**src/rtl/cmp_pkg.sv**
```systemverilog
// Shared definitions for the iterative compare unit: op encodings, FSM states,
// chunk relation type and small helpers to turn a relation into a result.
package cmp_pkg;

  localparam logic [2:0] CMP_EQ = 3'b000;
  localparam logic [2:0] CMP_GE = 3'b001;
  localparam logic [2:0] CMP_LE = 3'b010;
  localparam logic [2:0] CMP_GT = 3'b011;
  localparam logic [2:0] CMP_LT = 3'b100;
  localparam logic [2:0] CMP_NE = 3'b101;

  typedef enum logic [1:0] {IDLE, RUN, DONE} cmp_state_t;

  typedef enum logic [1:0] {LT, EQ, GT} cmp_rel_t;

  // Ops 110 and 111 have no meaning and are reported via op_err.
  function automatic logic isIllegalOp(input logic [2:0] op);
    return (op[2:1] == 2'b11);
  endfunction

  // Turns the decided relation of a versus b into the requested predicate.
  function automatic logic evalOp(input logic [2:0] op, input cmp_rel_t rel);
    logic res;
    case (op)
      CMP_EQ:  res = (rel == EQ);
      CMP_GE:  res = (rel != LT);
      CMP_LE:  res = (rel != GT);
      CMP_GT:  res = (rel == GT);
      CMP_LT:  res = (rel == LT);
      CMP_NE:  res = (rel != EQ);
      default: res = 1'b0;
    endcase
    return res;
  endfunction

  // One-hot {gt,eq,lt} view of a relation.
  function automatic logic [2:0] relFlags(input cmp_rel_t rel);
    return {rel == GT, rel == EQ, rel == LT};
  endfunction

endpackage

```
**src/rtl/cmp_chunk.sv**
```systemverilog
// Combinational unsigned compare of one CHUNK-wide slice of a and b.
// Setting invert_msb flips the slice MSB of both operands, which turns the
// unsigned compare of the top slice into a two's-complement compare.
module cmp_chunk
  import cmp_pkg::*;
#(
  parameter int CHUNK = 8
) (
  input  logic [CHUNK-1:0] a,
  input  logic [CHUNK-1:0] b,
  input  logic             invert_msb,
  output cmp_rel_t         rel
);

  logic [CHUNK-1:0] w_mask;
  logic [CHUNK-1:0] w_aAdj;
  logic [CHUNK-1:0] w_bAdj;

  // Apply the optional sign flip, then order the adjusted slices.
  always_comb begin
    w_mask = '0;
    w_mask[CHUNK-1] = invert_msb;
    w_aAdj = a ^ w_mask;
    w_bAdj = b ^ w_mask;
    if (w_aAdj > w_bAdj) begin
      rel = GT;
    end else if (w_aAdj < w_bAdj) begin
      rel = LT;
    end else begin
      rel = EQ;
    end
  end

endmodule

```
**src/rtl/cmp_iter_unit.sv**
```systemverilog
// Multi-cycle wide comparator: walks a/b one chunk per cycle from the most
// significant chunk down and stops as soon as a chunk pair differs.
// Optional feature macro: CMP_FLAGS_EN adds the registered {gt,eq,lt} flags port.
module cmp_iter_unit
  import cmp_pkg::*;
#(
  parameter int WIDTH = 32,
  parameter int CHUNK = 8
) (
  input  logic             clk,
  input  logic             rst_n,
  input  logic             in_valid,
  output logic             in_ready,
  input  logic [WIDTH-1:0] a,
  input  logic [WIDTH-1:0] b,
  input  logic [2:0]       op,
  input  logic             is_signed,
  output logic             out_valid,
  input  logic             out_ready,
  output logic             compout,
  output logic             op_err
`ifdef CMP_FLAGS_EN
  ,
  output logic [2:0]       flags
`endif
);

  localparam int NCHUNK = WIDTH / CHUNK;
  localparam int IDXW   = (NCHUNK > 1) ? $clog2(NCHUNK) : 1;
  localparam logic [IDXW-1:0] TOPIDX = IDXW'(NCHUNK - 1);

  if (WIDTH % CHUNK != 0) begin : g_badCfg
    $error("cmp_iter_unit: WIDTH must be a multiple of CHUNK");
  end

  cmp_state_t       r_state;
  logic [WIDTH-1:0] r_a;
  logic [WIDTH-1:0] r_b;
  logic [2:0]       r_op;
  logic             r_signed;
  logic             r_illegal;
  logic [IDXW-1:0]  r_idx;

  logic [CHUNK-1:0] w_aChunk;
  logic [CHUNK-1:0] w_bChunk;
  logic             w_invertMsb;
  cmp_rel_t         w_rel;

  // Select the chunk pair currently pointed at by the index counter.
  always_comb begin
    w_aChunk = '0;
    w_bChunk = '0;
    for (int i = 0; i < NCHUNK; i++) begin
      if (r_idx == IDXW'(i)) begin
        w_aChunk = r_a[i*CHUNK +: CHUNK];
        w_bChunk = r_b[i*CHUNK +: CHUNK];
      end
    end
  end

  assign w_invertMsb = r_signed && (r_idx == TOPIDX);

  cmp_chunk #(.CHUNK(CHUNK)) u_chunk (
    .a          (w_aChunk),
    .b          (w_bChunk),
    .invert_msb (w_invertMsb),
    .rel        (w_rel)
  );

  // Request FSM with registered handshake and result outputs. An illegal op
  // still spends one RUN cycle so that its result appears one edge after
  // acceptance, the same as a compare decided on the top chunk.
  always_ff @(posedge clk or negedge rst_n) begin
    if (!rst_n) begin
      r_state   <= IDLE;
      r_a       <= '0;
      r_b       <= '0;
      r_op      <= '0;
      r_signed  <= 1'b0;
      r_illegal <= 1'b0;
      r_idx     <= '0;
      in_ready  <= 1'b1;
      out_valid <= 1'b0;
      compout   <= 1'b0;
      op_err    <= 1'b0;
`ifdef CMP_FLAGS_EN
      flags     <= 3'b000;
`endif
    end else begin
      case (r_state)
        IDLE: begin
          if (in_valid) begin
            r_a       <= a;
            r_b       <= b;
            r_op      <= op;
            r_signed  <= is_signed;
            r_illegal <= isIllegalOp(op);
            r_idx     <= TOPIDX;
            in_ready  <= 1'b0;
            r_state   <= RUN;
          end
        end
        RUN: begin
          if (r_illegal) begin
            r_state   <= DONE;
            out_valid <= 1'b1;
            compout   <= 1'b0;
            op_err    <= 1'b1;
`ifdef CMP_FLAGS_EN
            flags     <= 3'b000;
`endif
          end else if ((w_rel != EQ) || (r_idx == '0)) begin
            r_state   <= DONE;
            out_valid <= 1'b1;
            compout   <= evalOp(r_op, w_rel);
            op_err    <= 1'b0;
`ifdef CMP_FLAGS_EN
            flags     <= relFlags(w_rel);
`endif
          end else begin
            r_idx <= r_idx - 1'b1;
          end
        end
        DONE: begin
          if (out_ready) begin
            r_state   <= IDLE;
            out_valid <= 1'b0;
            in_ready  <= 1'b1;
            compout   <= 1'b0;
            op_err    <= 1'b0;
`ifdef CMP_FLAGS_EN
            flags     <= 3'b000;
`endif
          end
        end
        default: begin
          r_state   <= IDLE;
          in_ready  <= 1'b1;
          out_valid <= 1'b0;
        end
      endcase
    end
  end

endmodule

```
**config.mk**
```make
export PLATFORM = ihp-sg13g2
export DESIGN_NAME = cmp_iter_unit
export DESIGN_NICKNAME = d
export VERILOG_FILES = /design/src/rtl/cmp_pkg.sv /design/src/rtl/cmp_chunk.sv /design/src/rtl/cmp_iter_unit.sv
export SDC_FILE = /design/constraint.sdc
export NUM_CORES = 1
export LEC_CHECK = 0
export BUFFER_PORTS_ARGS = -buffer_cell sg13g2_buf_2
export CORE_MARGIN = 30
export CORE_UTILIZATION = 40
export CTS_CLUSTER_DIAMETER = 100
export DETAILED_ROUTE_END_ITERATION = 16
export HOLD_SLACK_MARGIN = 0.12
export PLACE_DENSITY = 0.69
export SYNTH_ARGS = -nofsm -noshare
export SYNTH_HDL_FRONTEND = slang
export SYNTH_SLANG_ARGS = --single-unit
```
**constraint.sdc**
```tcl
create_clock -name clk -period 2.1 [get_ports clk]
set_clock_uncertainty 0.1 [all_clocks]
set_input_delay 0 -clock clk [delete_from_list [all_inputs] [get_ports clk]]
set_output_delay 0 -clock clk [all_outputs]
set_load 0.01 [all_outputs]
```
==> impl_metrics.py, run 1 <==
metrics = {
    "logic_synthesis": {
        "ys_types": 28,
        "syn_area_um2": 6820,
        "synth_compound_gate_area_share_pct": 4.04,
        "synthCells": 274,
        "synth_simple_gate_area_share_pct": 7.10,
        "share_of_the_synthesized_netlist_area_taken_by_xor_and_xnor_gates_pct": 1.28,
        "synthMuxAreaShare_pct": 28.4,
        "ys_dominant_reg_cell": "sg13g2_dfrbpq_1",
        "avgSynthCellArea_um2": 24.9,
        "synth_sequential_area_ratio_pct": 55.3,
        "synth_top_cell_area_share_pct": 55.3,
        "synth.yosys.warnings": 1,
        "syn_nets": 346,
        "ys_seq_elements": 77,
        "yosys-top-cells-area": "sg13g2_dfrbpq_1 55%, sg13g2_mux2_1 19%, sg13g2_mux4_1 8.9%",
        "combinational_family_with_the_most_area_after_synthesis": "multiplexers",
        "synth_top_area_cell": "sg13g2_dfrbpq_1",
    },
    "timing": {
        "max_clock_freq_mhz": 506,
        "final_critical_path_setup_slack_ns": 0.122,
        "final_hold_viol_count": 0,
        "finalWorstPathRequiredPeriod_ns": 1.98,
        "setup-tns-final_ns": 0,
        "timing.slew.headroom_pct": 86.0,
        "rsz0062_at_grt": "false",
        "min_period_over_period_pct": 94.2,
        "finalSetupViolations": 0,
        "max_slew.worst_pin.slew_ns": 0.350,
        "drv_fanout": 1,
        "finalMaxSlewViolations": 0,
    },
    "place": {
        "gp_congestion": 0.510,
        "placed_cells_incl_taps": 368,
        "detailedPlacementHpwl_mm": 10.5,
        "io_buffer_count": 75,
        "dp_slack_ns": 0.242,
    },
    "global_route": {
        "groute.usage.overall_pct": 5.36,
        "via_count_of_the_first_global_routing_pass": 3117,
        "overflow": 0,
        "grt_antenna_before_repair": 0,
        "largest_net_degree_at_the_start_of_global_routing": 17,
        "global_route_wire_length_before_repair_mm": 21.6,
    },
    "floorplan": {
        "tapcell.inserted": 0,
        "die_height_um": 191,
        "floorplan.initialDensity_pct": 40.8,
        "die-area_um2": 36300,
        "core-area_um2": 16700,
        "io_pins": 76,
        "fp-row-count": 34,
        "die_width_um": 191,
    },
    "worst_setup_path": {
        "worst-path-max-fanout": 8,
        "cp_num_buf_inv": 4,
        "crit_path_cell_trace": "nor3_1, buf_8, buf_1, nand3_1, dlygate4sd3_1, o21ai_1, dlygate4sd3_1",
        "critical-path-slowest-cell": "sg13g2_dlygate4sd3_1",
        "timing.critical_path.mode_cell": "sg13g2_dlygate4sd3_1",
        "crit_path_leading_delay_family": "buffers and inverters",
        "crit_path_required_time_ns": 2.22,
        "critical_path.startpoint_type": "register",
        "critical_path_endpoint_category": "register",
        "timing_worst_setup_path_type": "reg -> reg",
        "critical_path.max_stage_delay_ns": 0.40,
        "worst-endpoint-arrival_ns": 2.10,
    },
    "power": {
        "power_density_nw_per_um2": 580,
        "power.ir.vdd_worst_uv": 5660,
        "seq_power_share_pct": 54.8,
        "swShare_pct": 21.3,
        "p_int_w": 0.00467,
        "total_switching_power_w": 0.00126,
        "power.share.combinational_pct": 29.1,
        "power.static_leakage_nw": 513,
        "p_clk_share_pct": 16.1,
    },
    "detailed_routing": {
        "drt-total-wl_mm": 14.9,
        "wl_per_cell_um": 28.4,
        "detailedRoute.firstPassIterationCount": 4,
        "dr.first_iter.drc_count": 127,
        "route.detailed.drc": 0,
        "drt.antenna.violating_nets": 0,
        "dr_total_vias": 2940,
        "detail_route.vias_per_cell": 5.60,
    },
    "run_status": {
        "outcome": "complete, but fails checks",
        "violations_in_the_final_reports": "fanout limit",
    },
    "clock_network": {
        "clock_sink_count": 77,
        "numCtsBuffers": 17,
        "clkLatencyLatePin_ns": 0.34,
        "cts_max_level": 4,
        "cts_resized": 0,
        "clk_pin_slew_ns": 0.03,
        "clk_path_buf_depth": 2,
        "cts_tree": "done",
        "cts_hold_buf": 101,
        "cts.repair_timing.setup_buffer_count": 0,
        "clock-root-buffer": "sg13g2_buf_4",
    },
    "flow_run": {
        "drv_cap": 0,
    },
    "final_layout": {
        "area_delta_synth_final_pct": 49.8,
        "final_cell_count_no_fill": 525,
        "multi_input_area_um2": 2780,
        "highest_count_cells_in_the_layout_ignoring_fill_and_taps": "137 x sg13g2_dlygate4sd3_1, 83 x sg13g2_buf_2, 77 x sg13g2_dfrbpq_1, 73 x sg13g2_mux2_1, 23 x sg13g2_buf_1",
        "layout-drive-gt1-share_pct": 20.4,
        "insertedDiodeCount": 0,
        "utilization_pct": 61.1,
        "n_fill_cell": 785,
        "sequential_cell_area_um2": 3770,
        "final_nets": 596,
        "layout.cells.most_common": "sg13g2_dlygate4sd3_1",
    },
    "hold_path": {
        "holdCritPathClass": "in -> reg",
    },
}
-- logic make-up after synthesis --
logic type,count (synthesis)
xor+xnor,6
simple gates,51
buf+inv,24
flops,77
compound gates,27
mux,89
-- synthesized netlist by cell type, types with 2 or more instances --
library cell / n
sg13g2_xor2_1: 6
sg13g2_or3_1: 2
sg13g2_a22oi_1: 2
sg13g2_a221oi_1: 3
sg13g2_nand2_1: 5
sg13g2_inv_1: 9
sg13g2_mux4_1: 16
sg13g2_dfrbpq_1: 77
sg13g2_a21oi_1: 7
sg13g2_mux2_1: 73
sg13g2_nor2_1: 5
sg13g2_buf_1: 9
sg13g2_nor2b_1: 14
sg13g2_nand2b_1: 5
sg13g2_nand3_1: 4
sg13g2_buf_8: 4
sg13g2_o21ai_1: 12
sg13g2_nor3_1: 9
sg13g2_a21o_1: 3
-- flip-flops by register name, indices dropped and copies added, names as in the netlist --
| name | count |
|---|---|
| r_state | 2 |
| out_valid | 1 |
| r_op | 3 |
| compout | 1 |
| r_signed | 1 |
| op_err | 1 |
| r_a | 32 |
| in_ready | 1 |
| r_idx | 2 |
| r_illegal | 1 |
| r_b | 32 |
-- through the flow --
step	hold slack [ns]	power [W]	area, um^2
global placement	0.0775	0.00473	7580
global route	0.115	0.00621	10200
CTS	-0.247	0.00589	9630
detailed placement	0.0861	0.00474	7580
floorplan	-0.00299	0.00432	6820
finish	0.134	0.00593	10200
-- final cells by class --
type                       instances  share of cell area [%]
clock buffer                      17                    3.83
clock inverter                     3                   0.160
inverter                           9                   0.479
multi-input combinational        173                    27.2
sequential                        77                    36.9
timing repair buffer             246                    31.4
-- worst reg2reg max path, delay by kind of cell (launching register included) --
family / cells / stage delay (ns)
buf+inv: 4 / 1.06
flops: 1 / 0.25
compound gates: 1 / 0.04
simple gates: 2 / 0.42
-- power by group through the flow --
stage / clock (W) / combinational [W] / sequential (W)
2_1_floorplan: 0 / 0.00119 / 0.00314
4_1_cts: 0.000972 / 0.00165 / 0.00327
6_report: 0.000952 / 0.00173 / 0.00325
3_3_place_gp: 0 / 0.00143 / 0.00330
5_1_grt: 0.00102 / 0.00186 / 0.00333
3_5_place_dp: 0 / 0.00146 / 0.00328
-- path summary, 6_finish.rpt --
check / start / slack, ns / endpoint / cells past startpoint
max: r_state[1] / 0.12 / r_illegal / 7
min: a[15] / 0.13 / r_a[15] / 3
max reg2reg: r_state[1] / 0.12 / r_illegal / 7
min reg2reg: in_ready / 0.21 / in_ready / 1
max in group asynchronous: rst_n / 1.06 / r_a[0] / 5
min in group asynchronous: rst_n / 0.15 / r_b[28] / 2
-- per-layer routing --
layer   vias up  routed length [um]  share of wire (%)  GRT usage (%)
Metal2     1320                8740                 59           14.0
Metal5        -                   0                  0              0
Metal4        0                 175                1.2              0
Metal3       36                5990                 40           8.11
Metal1     1584                   -                  -              -
Note: power is estimated with default switching activity, not from simulation.
==> run 2, diff against run 1 <==
--- a/config.mk
+++ b/config.mk
@@ -7,11 +7,11 @@
 export LEC_CHECK = 0
 export BUFFER_PORTS_ARGS = -buffer_cell sg13g2_buf_2
 export CORE_MARGIN = 30
-export CORE_UTILIZATION = 40
+export CORE_UTILIZATION = 46
 export CTS_CLUSTER_DIAMETER = 100
 export DETAILED_ROUTE_END_ITERATION = 16
 export HOLD_SLACK_MARGIN = 0.12
-export PLACE_DENSITY = 0.69
+export PLACE_DENSITY = 0.76
 export SYNTH_ARGS = -nofsm -noshare
 export SYNTH_HDL_FRONTEND = slang
 export SYNTH_SLANG_ARGS = --single-unit
==> run 2 against run 1 <==
  * The run still ends with fanout limit unresolved
  * Non-clock buffer count is 24 lower
  * Sequential share of layout area increased by 1.6 points
  * Cell area shrank 4.1%
  * Critical path depth rose by 2
  * Core utilization grew 5.6 points
  * Sequential cell count unchanged
  * Maximum frequency increased by 4.3%
  * Worst hold slack worse by 0.0038 ns
  * Sequential power barely moved
  * Critical path type unchanged
  * Critical endpoint is now r_state[0]
  * Largest cell class unchanged
==> impl_metrics.py, run 2 (synthesis gave the netlist of run 1 again) <==
metrics = {
    "place": {
        "dp_slack_ns": 0.264,
        "detailedPlacementHpwl_mm": 10.5,
        "placed_cells_incl_taps": 367,
        "gp_congestion": 0.538,
        "io_buffer_count": 75,
    },
    "global_route": {
        "largest_net_degree_at_the_start_of_global_routing": 17,
        "metal3_usage_pct": 9.53,
        "groute.usage.overall_pct": 6.24,
        "via_count_of_the_first_global_routing_pass": 3174,
        "grt_most_used_layer": "Metal2",
        "grt_use_metal4_pct": 0.106,
        "overflow": 0,
        "metal2_capacity_usage_during_global_routing_pct": 16.1,
        "grt_antenna_before_repair": 0,
        "global_route_wire_length_before_repair_mm": 23.1,
    },
    "floorplan": {
        "fp-row-count": 32,
        "tapcell.inserted": 0,
        "die-area_um2": 33000,
        "core-area_um2": 14700,
        "die_height_um": 182,
        "floorplan.initialDensity_pct": 46.4,
        "io_pins": 76,
        "die_width_um": 182,
    },
    "run_status": {
        "violations_in_the_final_reports": "fanout limit",
        "outcome": "complete, but fails checks",
    },
    "clock_network": {
        "clkLatencyLatePin_ns": 0.33,
        "clk_pin_slew_ns": 0.03,
        "clock-root-buffer": "sg13g2_buf_4",
        "cts.repair_timing.setup_buffer_count": 0,
        "numCtsBuffers": 17,
        "cts_max_level": 4,
        "cts_hold_buf": 102,
        "clk_path_buf_depth": 2,
        "cts_tree": "done",
        "cts_resized": 0,
        "clock_sink_count": 77,
    },
    "worst_setup_path": {
        "crit_path_leading_delay_family": "simple AND/OR/NAND/NOR gates",
        "cp_num_buf_inv": 2,
        "timing.reg2reg.setup_slack_ns": 0.20,
        "r2r.worst_path.cells": 9,
        "critical_path.reg2reg.startpoint": "r_idx[0]",
        "timing_worst_setup_path_type": "reg -> reg",
        "crit_path_cell_trace": "buf_2, buf_1, mux4_1, xor2_1, nor3_1, nand3_1, or3_1, mux2_1, nor2_2",
        "critical_path_cell_count": 9,
        "worst-endpoint-arrival_ns": 2.01,
        "critical_path.max_stage_delay_ns": 0.25,
        "crit_path_required_time_ns": 2.21,
        "worstSetupEndpoint": "r_state[0]",
        "worst-path-max-fanout": 8,
        "critical-path-slowest-cell": "sg13g2_nand3_1",
        "worstReg2RegEnd": "r_state[0]",
        "setup.worst_path.start": "r_idx[0]",
        "critical_path.startpoint_type": "register",
        "critical_path_endpoint_category": "register",
    },
    "detailed_routing": {
        "dr_total_vias": 2984,
        "drt.antenna.violating_nets": 0,
        "wl_per_cell_um": 30.8,
        "detail_route.vias_per_cell": 5.96,
        "drt-total-wl_mm": 15.4,
        "detailedRoute.firstPassIterationCount": 4,
        "route.detailed.drc": 0,
        "dr.first_iter.drc_count": 159,
    },
    "final_layout": {
        "layout.cells.most_common": "sg13g2_dlygate4sd3_1",
        "sequential_cell_area_um2": 3770,
        "multi_input_area_um2": 2780,
        "final_nets": 572,
        "area_delta_synth_final_pct": 43.7,
        "n_fill_cell": 627,
        "insertedDiodeCount": 0,
        "layout-drive-gt1-share_pct": 20.4,
        "final_cell_count_no_fill": 501,
        "top_regs": "r_a (32), r_b (32), r_op (3)",
        "highest_count_cells_in_the_layout_ignoring_fill_and_taps": "114 x sg13g2_dlygate4sd3_1, 81 x sg13g2_buf_2, 77 x sg13g2_dfrbpq_1, 73 x sg13g2_mux2_1, 27 x sg13g2_buf_1",
    },
    "timing": {
        "max_clock_freq_mhz": 527,
        "setup-tns-final_ns": 0,
        "finalWorstPathRequiredPeriod_ns": 1.90,
        "rsz0062_at_grt": "false",
        "max_slew.worst_pin.slew_ns": 0.269,
        "final_hold_viol_count": 0,
        "min_period_over_period_pct": 90.3,
        "finalSetupViolations": 0,
        "finalMaxSlewViolations": 0,
        "timing.slew.headroom_pct": 89.3,
        "drv_fanout": 1,
        "final_critical_path_setup_slack_ns": 0.203,
    },
    "power": {
        "power.share.combinational_pct": 27.6,
        "seq_power_share_pct": 55.9,
        "power.static_leakage_nw": 406,
        "total_switching_power_w": 0.00129,
        "p_int_w": 0.00456,
        "power.ir.vdd_worst_uv": 8220,
        "p_clk_share_pct": 16.4,
        "swShare_pct": 22.1,
        "power_density_nw_per_um2": 597,
    },
    "hold_path": {
        "hold_path_startpoint": "a[0]",
        "holdCritPathClass": "in -> reg",
    },
    "flow_run": {
        "drv_cap": 0,
    },
}
## run 2: changes by cell type in the layout (fill, tap and decap cells not counted), sizes merged
cell | before | now
dlygate4sd3 | 137 | 114
buf | 126 | 125
## run 2: power groups by stage
stage	Combinational (W)	Sequential [W]	Clock, W
finish	0.00162	0.00327	0.000961
global route	0.00173	0.00334	0.00103
CTS	0.00159	0.00327	0.000973
detailed placement	0.00143	0.00329	0
global placement	0.00139	0.00328	0
floorplan	0.00119	0.00314	0
## run 2: worst min-delay path: stages
cell and delay (ns):
sg13g2_dlygate4sd3_1 0.35, sg13g2_buf_2 0.07, sg13g2_mux2_1 0.08
## run 2: routing by layer
metal,share of wire (%),wire length (um),vias up
Metal5,0,0,-
Metal2,56,8700,1379
Metal3,41,6320,60
Metal1,-,-,1545
Metal4,2.6,394,0
## run 2: cell type report
cell class	count	share of cell area (%)
Clock buffer	17	4.00
Clock inverter	3	0.167
Inverter	9	0.500
Multi-Input combinational cell	173	28.4
Sequential cell	77	38.5
Timing Repair Buffer	222	28.5
## run 2: how the worst min path moves through the flow
stage | endpoint | slack, ns | cells after the start
floorplan | compout | -0.003 | 0
global placement | r_illegal | 0.08 | 3
detailed placement | r_illegal | 0.08 | 3
CTS | r_a[15] | -0.24 | 2
global route | r_b[24] | 0.12 | 3
finish | r_a[0] | 0.13 | 3
## run 2: metrics by stage
step | util [%] | total power [W] | cell area [um^2] | hold slack (ns)
after floorplan | - | 0.00432 | 6820 | -0.00299
after global placement | 51.3 | 0.00467 | 7530 | 0.0803
after detailed placement | 51.3 | 0.00472 | 7530 | 0.0828
after CTS | 65.4 | 0.00583 | 9610 | -0.239
after global routing | 66.7 | 0.00610 | 9800 | 0.121
final | 66.7 | 0.00585 | 9800 | 0.130
==> run 3, diff against run 2 <==
--- a/config.mk
+++ b/config.mk
@@ -5,6 +5,7 @@
 export SDC_FILE = /design/constraint.sdc
 export NUM_CORES = 1
 export LEC_CHECK = 0
+export ABC_AREA = 1
 export BUFFER_PORTS_ARGS = -buffer_cell sg13g2_buf_2
 export CORE_MARGIN = 30
 export CORE_UTILIZATION = 46
==> run 3 against run 2 <==
  * The flow still finishes with violations (fanout limit)
  * Critical path depth is 7 higher
  * Core utilization is 0.48 points higher
  * Synthesized cell count is 54% higher
  * Routed wire length is 13% higher
  * Maximum frequency is 1.5% lower
  * Worst setup slack worse by 0.028 ns
  * Via count is 23% higher
  * Total power is 11% higher
  * Largest power group unchanged
==> impl_metrics.py, run 3 <==
metrics = {
    "run_status": {
        "outcome": "complete, but fails checks",
        "violations_in_the_final_reports": "fanout limit",
    },
    "final_layout": {
        "final_nets": 722,
        "highest_count_cells_in_the_layout_ignoring_fill_and_taps": "109 x sg13g2_dlygate4sd3_1, 87 x sg13g2_nand2_1, 78 x sg13g2_buf_2, 77 x sg13g2_dfrbpq_1, 60 x sg13g2_nor2_1",
        "area_delta_synth_final_pct": 43.0,
        "insertedDiodeCount": 0,
        "top_regs": "r_a (32), r_b (32), r_op (3)",
        "layout.cells.most_common": "sg13g2_dlygate4sd3_1",
        "utilization_pct": 67.2,
        "layout-drive-gt1-share_pct": 16.6,
    },
    "detailed_routing": {
        "detail_route.vias_per_cell": 5.65,
        "detailedRoute.firstPassIterationCount": 4,
        "wl_metal3_mm": 6.63,
        "wl_per_cell_um": 26.8,
        "drt-total-wl_mm": 17.4,
        "metal4_length_um": 818,
        "dr_total_vias": 3678,
        "drt.antenna.violating_nets": 0,
        "wirelength_metal2_mm": 9.98,
        "dr.first_iter.drc_count": 171,
        "route.detailed.drc": 0,
    },
    "worst_setup_path": {
        "timing.reg2reg.setup_slack_ns": 0.17,
        "worstReg2RegEnd": "r_idx[0]",
        "crit_path_required_time_ns": 2.20,
        "worst-endpoint-arrival_ns": 2.03,
        "timing_worst_setup_path_type": "reg -> reg",
        "critical_path_endpoint_category": "register",
        "critical_path.reg2reg.startpoint": "r_idx[0]",
        "r2r.worst_path.cells": 16,
        "worst-path-max-fanout": 7,
        "critical_path.startpoint_type": "register",
    },
    "power": {
        "fin_total_pwr_w": 0.00649,
        "power.ir.vdd_worst_uv": 15300,
        "power.static_leakage_nw": 397,
        "power_density_nw_per_um2": 649,
    },
    "logic_synthesis": {
        "yosys-top-cells-area": "sg13g2_dfrbpq_1 54%, sg13g2_mux2_1 12%, sg13g2_nand2_1 9.0%",
        "ys_types": 22,
        "syn_nets": 495,
        "synth_sequential_area_ratio_pct": 54.0,
        "synth_most_common_cell": "sg13g2_nand2_1",
        "synth.yosys.warnings": 1,
        "avgSynthCellArea_um2": 16.5,
        "synth_top_area_cell": "sg13g2_dfrbpq_1",
        "synthCells": 423,
        "syn_area_um2": 6990,
        "yosys-top-cells-count": "87 x sg13g2_nand2_1, 77 x sg13g2_dfrbpq_1, 60 x sg13g2_nor2_1",
        "ys_dominant_reg_cell": "sg13g2_dfrbpq_1",
        "ys_seq_elements": 77,
        "synth_top_cell_area_share_pct": 54.0,
    },
    "clock_network": {
        "clock-root-buffer": "sg13g2_buf_4",
        "cts_tree": "done",
        "cts_max_level": 4,
        "numCtsBuffers": 17,
        "clock_sink_count": 77,
        "cts_resized": 0,
        "clk_pin_slew_ns": 0.03,
        "clk_path_buf_depth": 2,
        "clkLatencyLatePin_ns": 0.33,
    },
    "timing": {
        "final_hold_viol_count": 0,
        "finalSetupViolations": 0,
        "finalWorstPathRequiredPeriod_ns": 1.93,
        "setup-tns-final_ns": 0,
        "drv_fanout": 1,
        "finalMaxSlewViolations": 0,
        "final_critical_path_setup_slack_ns": 0.175,
        "rsz0062_at_grt": "false",
        "max_clock_freq_mhz": 519,
        "timing.slew.headroom_pct": 89.9,
        "max_slew.worst_pin.slew_ns": 0.253,
        "min_period_over_period_pct": 91.7,
        "holdWs_ns": 0.129,
    },
    "floorplan": {
        "fp-row-count": 32,
        "die_width_um": 183,
        "io_pins": 76,
        "tapcell.inserted": 0,
        "die_height_um": 183,
        "die-area_um2": 33600,
        "floorplan.initialDensity_pct": 47.0,
        "core-area_um2": 14900,
    },
    "global_route": {
        "groute.usage.overall_pct": 7.03,
        "largest_net_degree_at_the_start_of_global_routing": 17,
        "global_route_wire_length_before_repair_mm": 26.5,
        "grt_antenna_before_repair": 0,
        "overflow": 0,
        "via_count_of_the_first_global_routing_pass": 3797,
    },
    "flow_run": {
        "drv_cap": 0,
    },
    "hold_path": {
        "hold_path_startpoint": "a[15]",
        "holdCritPathClass": "in -> reg",
        "hold_path_end": "r_a[15]",
        "worst_hold_path.num_cells": 3,
    },
    "place": {
        "dp_slack_ns": 0.0689,
        "gp_congestion": 0.538,
        "detailedPlacementHpwl_mm": 11.4,
        "io_buffer_count": 75,
    },
}
## run 3: cell types whose count changed in the layout (fill, tap and decap cells not counted), sizes merged, moves of 6 or more
cell	previous run	this run
nand3	4	17
a21oi	7	29
o21ai	12	19
mux2	73	47
nand2	5	91
inv	12	45
nor2	6	64
xor2	6	0
mux4	16	0
## run 3: repair_timing
| action | CTS | global route |
|---|---|---|
| setup endpoints to repair | 0 | 7 |
| hold buffers | 106 | 3 |
| endpoints found under the hold margin | 100 | 3 |
| setup buffers | 0 | 6 |
## run 3: worst max path at each step
stage	startpoint	slack, ns	depth (start not counted)	end
global route	r_idx[0]	0.01	16	compout
CTS	r_idx[0]	0.06	15	compout
finish	r_idx[0]	0.17	16	r_idx[0]
floorplan	r_idx[0]	0.50	14	compout
detailed placement	r_idx[0]	0.07	15	compout
global placement	r_idx[1]	0.15	15	compout
## run 3: per-stage QoR
step                      cells  instance area (um^2)
final                       651                  9990
after global routing        651                  9990
after CTS                   642                  9890
after detailed placement    516                  7750
after global placement      516                  7750
after floorplan             423                  6990
## run 3: per-layer routing
metal,GRT usage [%],part of all wire [%],up-vias
Metal1,-,-,1882
Metal2,19.0,57,1679
Metal3,9.96,38,117
Metal4,0.158,4.7,0
Metal5,0,0,-
## run 3: power breakdown
group	switching, W	internal (W)	total, W
Clock	0.000379	0.000577	0.000956
Combinational	0.00124	0.00105	0.00229
Sequential	0.000292	0.00295	0.00324
Total	0.00191	0.00458	0.00649
## run 3: worst max-delay path, stage by stage, from the launching register on
cell             delay [ns]
sg13g2_dfrbpq_1        0.27
sg13g2_inv_2           0.10
sg13g2_nor2_2          0.17
sg13g2_buf_1           0.14
sg13g2_a21oi_1         0.10
sg13g2_inv_1           0.05
sg13g2_nor2_1          0.05
sg13g2_nand2_1         0.05
sg13g2_nand2_1         0.06
sg13g2_nor2_1          0.09
sg13g2_nand2_2         0.07
sg13g2_nor3_2          0.13
sg13g2_nand4_1         0.14
sg13g2_buf_4           0.12
sg13g2_nand2_2         0.05
sg13g2_o21ai_1         0.06
sg13g2_o21ai_1         0.04
## run 3: area by class of cell
cell class	count	area, um^2
Multi-Input combinational cell	290	2830
Clock buffer	17	392
Sequential cell	77	3770
Clock inverter	3	16.3
Timing Repair Buffer	222	2750
Inverter	42	232
Fill cell	676	4870
## run 3: cell families (layout without fill, tap and decap cells)
| kind of cell | count (synthesis) | after routing | synth area share [%] |
|---|---|---|---|
| xor+xnor | 1 | 1 | 0.208 |
| compound gates | 50 | 50 | 6.62 |
| mux | 47 | 47 | 12.2 |
| buf+inv | 56 | 284 | 5.51 |
| flops | 77 | 77 | 54.0 |
| simple gates | 192 | 192 | 21.5 |
